===== config.mk =====
export PLATFORM = ihp-sg13g2
export DESIGN_NAME = inst_axi_bridge
export DESIGN_NICKNAME = d
export VERILOG_FILES = /design/src/rtl/inst_axi_bridge.sv
export SDC_FILE = /design/constraint.sdc
export NUM_CORES = 1
export LEC_CHECK = 0
export CAP_MARGIN = 20
export CORE_AREA = 20 20 158 161
export CTS_CLUSTER_SIZE = 4
export DETAILED_ROUTE_END_ITERATION = 6
export DIE_AREA = 0 0 178 181
export DONT_BUFFER_PORTS = 1
export GPL_TIMING_DRIVEN = 0
export PLACE_DENSITY_LB_ADDON = 0.2
export SYNTH_ARGS = -nofsm -noshare
export SYNTH_HDL_FRONTEND = slang
export SYNTH_SLANG_ARGS = --single-unit

===== constraint.sdc =====
create_clock -name clk -period 0.9 [get_ports clk]
set_input_delay 0.18 -clock clk [delete_from_list [all_inputs] [get_ports clk]]
set_output_delay 0.18 -clock clk [all_outputs]
set_load 0.1 [all_outputs]

===== src/rtl/inst_axi_bridge.sv =====
// inst_axi_bridge: sram-like instruction fetch port to a single-beat AXI read master.
// Latency: addr_ok cycle 0, arvalid 1, rready 2, data_ok 3 (min); hit-buffer hit gives data_ok on cycle 1.
// Backpressure: one fetch outstanding; inst_addr_ok only in IDLE, AR/R stall on arready/rvalid.
// Optional macro INST_HITBUF_EN adds a one-entry buffer of the last OKAY fetch.
module inst_axi_bridge #(
  parameter logic [3:0]  ARID      = 4'h0,
  parameter logic [31:0] ADDR_MASK = 32'h1FFF_FFFF
) (
  input  logic        clk,
  input  logic        rst,
  input  logic        inst_req,
  input  logic        inst_wr,
  input  logic [1:0]  inst_size,
  input  logic [31:0] inst_addr,
  input  logic [31:0] inst_wdata,
  output logic [31:0] inst_rdata,
  output logic        inst_addr_ok,
  output logic        inst_data_ok,
  output logic        inst_bus_err,
  input  logic        hb_flush,
  output logic [3:0]  arid,
  output logic [31:0] araddr,
  output logic [3:0]  arlen,
  output logic [2:0]  arsize,
  output logic [1:0]  arburst,
  output logic        arvalid,
  input  logic        arready,
  input  logic [3:0]  rid,
  input  logic [31:0] rdata,
  input  logic [1:0]  rresp,
  input  logic        rlast,
  input  logic        rvalid,
  output logic        rready
);

  typedef enum logic [1:0] {
    S_IDLE = 2'd0,
    S_AR   = 2'd1,
    S_R    = 2'd2
  } state_t;

  state_t      r_state;
  state_t      w_state_nxt;
  logic        r_arvalid;
  logic        r_rready;
  logic        r_data_ok;
  logic        r_bus_err;
  logic [31:0] r_araddr;
  logic [31:0] r_rdata;

  logic [31:0] w_masked;
  logic        w_hit;
  logic        w_accept;
  logic        w_issue;
  logic        w_ar_hs;
  logic        w_r_hs;

  // Writes, size and the AXI id/last fields carry no information for a
  // word-only, single-beat, single-outstanding read path.
  logic        w_unused;
  assign w_unused = ^{inst_wr, inst_size, inst_wdata, rid, rlast, w_masked[1:0]};

  assign w_masked = inst_addr & ADDR_MASK;
  assign w_ar_hs  = r_arvalid & arready;
  assign w_r_hs   = r_rready & rvalid;

`ifdef INST_HITBUF_EN
  logic        r_hb_vld;
  logic [29:0] r_hb_tag;
  logic [31:0] r_hb_dat;

  // A flush in the request cycle suppresses the hit so a stale word is never returned.
  assign w_hit = r_hb_vld & ~hb_flush & (r_hb_tag == w_masked[31:2]);

  // Hit buffer: flush wins over a fill; only OKAY responses are cached.
  always_ff @(posedge clk or negedge rst) begin
    if (!rst) begin
      r_hb_vld <= 1'b0;
      r_hb_tag <= '0;
      r_hb_dat <= '0;
    end else if (hb_flush) begin
      r_hb_vld <= 1'b0;
    end else if (w_r_hs && (rresp == 2'b00)) begin
      r_hb_vld <= 1'b1;
      r_hb_tag <= r_araddr[31:2];
      r_hb_dat <= rdata;
    end
  end
`else
  logic w_unused_flush;
  assign w_unused_flush = hb_flush;
  assign w_hit          = 1'b0;
`endif

  // FSM state register.
  always_ff @(posedge clk or negedge rst) begin
    if (!rst) begin
      r_state <= S_IDLE;
    end else begin
      r_state <= w_state_nxt;
    end
  end

  // Next state plus accept/issue decode; requests are only taken in IDLE.
  always_comb begin
    w_state_nxt = r_state;
    w_accept    = 1'b0;
    w_issue     = 1'b0;
    case (r_state)
      S_IDLE: begin
        w_accept = inst_req;
        if (inst_req && !w_hit) begin
          w_issue     = 1'b1;
          w_state_nxt = S_AR;
        end
      end
      S_AR: begin
        if (w_ar_hs) begin
          w_state_nxt = S_R;
        end
      end
      S_R: begin
        if (w_r_hs) begin
          w_state_nxt = S_IDLE;
        end
      end
      default: begin
        w_state_nxt = S_IDLE;
      end
    endcase
  end

  // AXI channel handshakes and the registered one-cycle response pulse.
  always_ff @(posedge clk or negedge rst) begin
    if (!rst) begin
      r_arvalid <= 1'b0;
      r_rready  <= 1'b0;
      r_data_ok <= 1'b0;
      r_bus_err <= 1'b0;
      r_araddr  <= '0;
      r_rdata   <= '0;
    end else begin
      r_data_ok <= 1'b0;
      r_bus_err <= 1'b0;
      if (w_issue) begin
        r_araddr  <= {w_masked[31:2], 2'b00};
        r_arvalid <= 1'b1;
      end else if (w_ar_hs) begin
        r_arvalid <= 1'b0;
        r_rready  <= 1'b1;
      end
      if (w_r_hs) begin
        r_rready  <= 1'b0;
        r_rdata   <= rdata;
        r_data_ok <= 1'b1;
        r_bus_err <= (rresp != 2'b00);
      end
`ifdef INST_HITBUF_EN
      if (w_accept && w_hit) begin
        r_rdata   <= r_hb_dat;
        r_data_ok <= 1'b1;
      end
`endif
    end
  end

  assign inst_addr_ok = w_accept;
  assign inst_data_ok = r_data_ok;
  assign inst_bus_err = r_bus_err;
  assign inst_rdata   = r_rdata;
  assign arid         = ARID;
  assign araddr       = r_araddr;
  assign arlen        = 4'd0;
  assign arsize       = 3'b010;
  assign arburst      = 2'b01;
  assign arvalid      = r_arvalid;
  assign rready       = r_rready;

endmodule


==> metrics.txt <==
status finished with violations; failing checks hold timing, fanout limit, setup timing; aggregate routed wire length 10,730 µm; Initial Util 0.2497; CTS tree built; largest net degree at the start of global routing 66; pwr/cell area 2288 nW/µm²; drt pass-1 iters 2; final hold slack -0.04683 ns; CP max stage cell dfrbpq_2; chip height 181 µm; TritonCTS Sinks 65; fin crit period 1.029 ns; H-tree lvl count 4; CP Capture Type output pin; critical path fanouts, max 8; peak supply drop 0.01633 V; global-route wire length before repair 15,280 µm; Routed WL per cell 35.88 µm; leading area contributor after synthesis dfrbpq_1; post-synthesis sequential area ratio 0.6802; Min-Delay Path Class primary input to asynchronous set/reset pin; Yosys Warn Count 1; IO Count 194; Worst path max stage delay 0.18 ns; pins over their fanout limit 1; Max-Cap Viols 0; vias 1,542; gr usage total 0.04537; Least-Margin Pin Slew 0.4426 ns; register bit total from synthesis 65; Vias/cell 5.157; number of buffers created by CTS 17; Die X 178 µm; crit-path cells nor3_2, buf_8, buf_16; Slew headroom 0.8235; Area Overhead vs Synth 48.80%; Final Hold Fails 65; synthesized area 4681 µm²; Synth Area per Inst 28.03 µm²; period utilization 1.143; # DRC 0; # rows 36; WP data required 0.72 ns; synthesized instance count 167; Setup CP Type register to output pin; die area 32,220 µm²; Total Neg Setup Slack -3.154 ns; CP Launch Type register; clock-pin slew on the worst setup and hold paths 0.03 ns; Distinct cells, synth 20; First DRT Iteration DRCs 40; RSZ-0062 raised after global routing true; ant diodes 0; Placer Congestion 0.5421; Final setup violation count 49; Port Buffers 0; CORE AREA 18,750 µm²; initial antenna violation count 0; clock buffer depth 2; Antenna Nets Post-Route 0; Skew-Pair Late Insertion Delay 0.33 ns; Yosys top cell area share 0.6802; Root Buffer buf_4; Final nets 398; number of global-route vias before repair 1,786; Final Skew 0.01128 ns; final slew viol count 0; max frequency 972.3 MHz; Leak Pwr 812.6 nW; synth top area cells dfrbpq_1 68%, mux2_1 23%, buf_1 2.8%, buf_8 1.5%, buf_4 0.93%; Final Util 0.3716; CP arrival 0.85 ns; layout cell share with drive strength beyond 1 0.3512; final worst setup slack -0.1285 ns; tap cell count 0; total grt overflow 0; dpl hpwl 7468 µm
[placed cells by master, fill, tap and decap left out, types with 2 or more instances in the layout]
cell / n
nor2_1: 2
dlygate4sd3_1: 65
tiehi: 2
dfrbpq_2: 64
buf_1: 25
inv_1: 16
buf_8: 26
mux2_1: 59
buf_16: 7
buf_4: 3
nand2b_1: 3
tielo: 16
[layer usage]
| layer | global-route usage | routed length, µm | vias to the layer above |
|---|---|---|---|
| Metal1 | - | - | 840 |
| Metal2 | 0.1085 | 5708 | 700 |
| Metal3 | 0.07603 | 5017 | 2 |
| Metal4 | 0 | 0 | 0 |
| Metal5 | 0 | 0 | - |
[flip-flops by register name (all words and copies together), names as in the netlist]
signal        cells
inst_rdata       32
inst_data_ok      1
arvalid           1
r_state           2
araddr           27
inst_bus_err      1
rready            1
[timing repair]
| action | in CTS | in global routing |
|---|---|---|
| hold buffers | 64 | 1 |
| gates cloned | 0 | 0 |
| setup endpoints to repair | 116 | 74 |
| pin swaps | 2 | 3 |
| resized for setup | 91 | 13 |
| endpoints found under the hold margin | 98 | 46 |
| setup buffers | 6 | 7 |
[cells in the mapped netlist]
| cell type | n |
|---|---|
| a21oi_1 | 1 |
| and3_1 | 1 |
| buf_1 | 18 |
| buf_2 | 1 |
| buf_4 | 3 |
| buf_8 | 3 |
| dfrbpq_1 | 65 |
| inv_1 | 1 |
| inv_2 | 1 |
| mux2_1 | 59 |
| mux2_2 | 1 |
| nand2_1 | 1 |
| nand2b_1 | 3 |
| nand3b_1 | 1 |
| nor2_1 | 3 |
| nor3_1 | 1 |
| nor3_2 | 1 |
| o21ai_1 | 1 |
| tiehi | 1 |
| tielo | 1 |
[logic make-up after synthesis]
family                 Yosys count  share of synthesized area
DFF                             65                     0.6802
muxes                           60                     0.2329
buffers and inverters           27                    0.05698
and+or+nand+nor                 11                    0.02287
AOI/OAI and AO/OA                2                   0.003876
other                            2                   0.003101
[report_power, final]
group          switching, mW  internal [mW]
clock                  0.881           1.39
sequential              5.34           6.15
combinational          0.670           1.51
[worst paths after layout]
check	cells past startpoint	endpoint	from	slack (ns)
hold reg to reg	2	r_state[0]	r_state[1]	0.35
hold / removal	0	araddr[2]	rst	-0.05
setup / recovery	3	inst_addr_ok	r_state[1]	-0.13
setup reg to reg	6	araddr[18]	r_state[1]	-0.08
max in group asynchronous	0	inst_rdata[15]	rst	0.88
min in group clk	2	r_state[1]	rvalid	0.06
[cell type report]
| cell class | count | area [µm²] |
|---|---|---|
| inverters | 2 | 12.70 |
| tie cells | 18 | 130.6 |
| clock inverters | 15 | 81.65 |
| flip-flops and latches | 65 | 3300 |
| repair buffers | 84 | 1464 |
| fillers | 1091 | 11780 |
| clock buffers | 17 | 391.9 |
| plain buffers | 25 | 361.1 |
| multi-input cells | 73 | 1223 |
[worst max-delay path: cells and delay by family, from the launching register on]
family | cells | cell delay [ns]
buf+inv | 2 | 0.20
flops | 1 | 0.18
simple gates | 1 | 0.13
[through the flow]
stage	total power, mW	worst slack, ns	hold slack [ns]	cell area, µm²	cells
finish	15.94	-0.1285	-0.04683	6965	299
global route	16.49	-0.2094	-0.07692	6965	299
CTS	15.93	-0.1402	-0.03686	6788	291
detailed placement	12.87	-0.5781	0.2885	4843	189
global placement	12.84	-0.1151	0.2865	4799	183
floorplan	12.33	-0.003514	0.2705	4799	183
No activity file was read; power rests on OpenSTA's default activity.
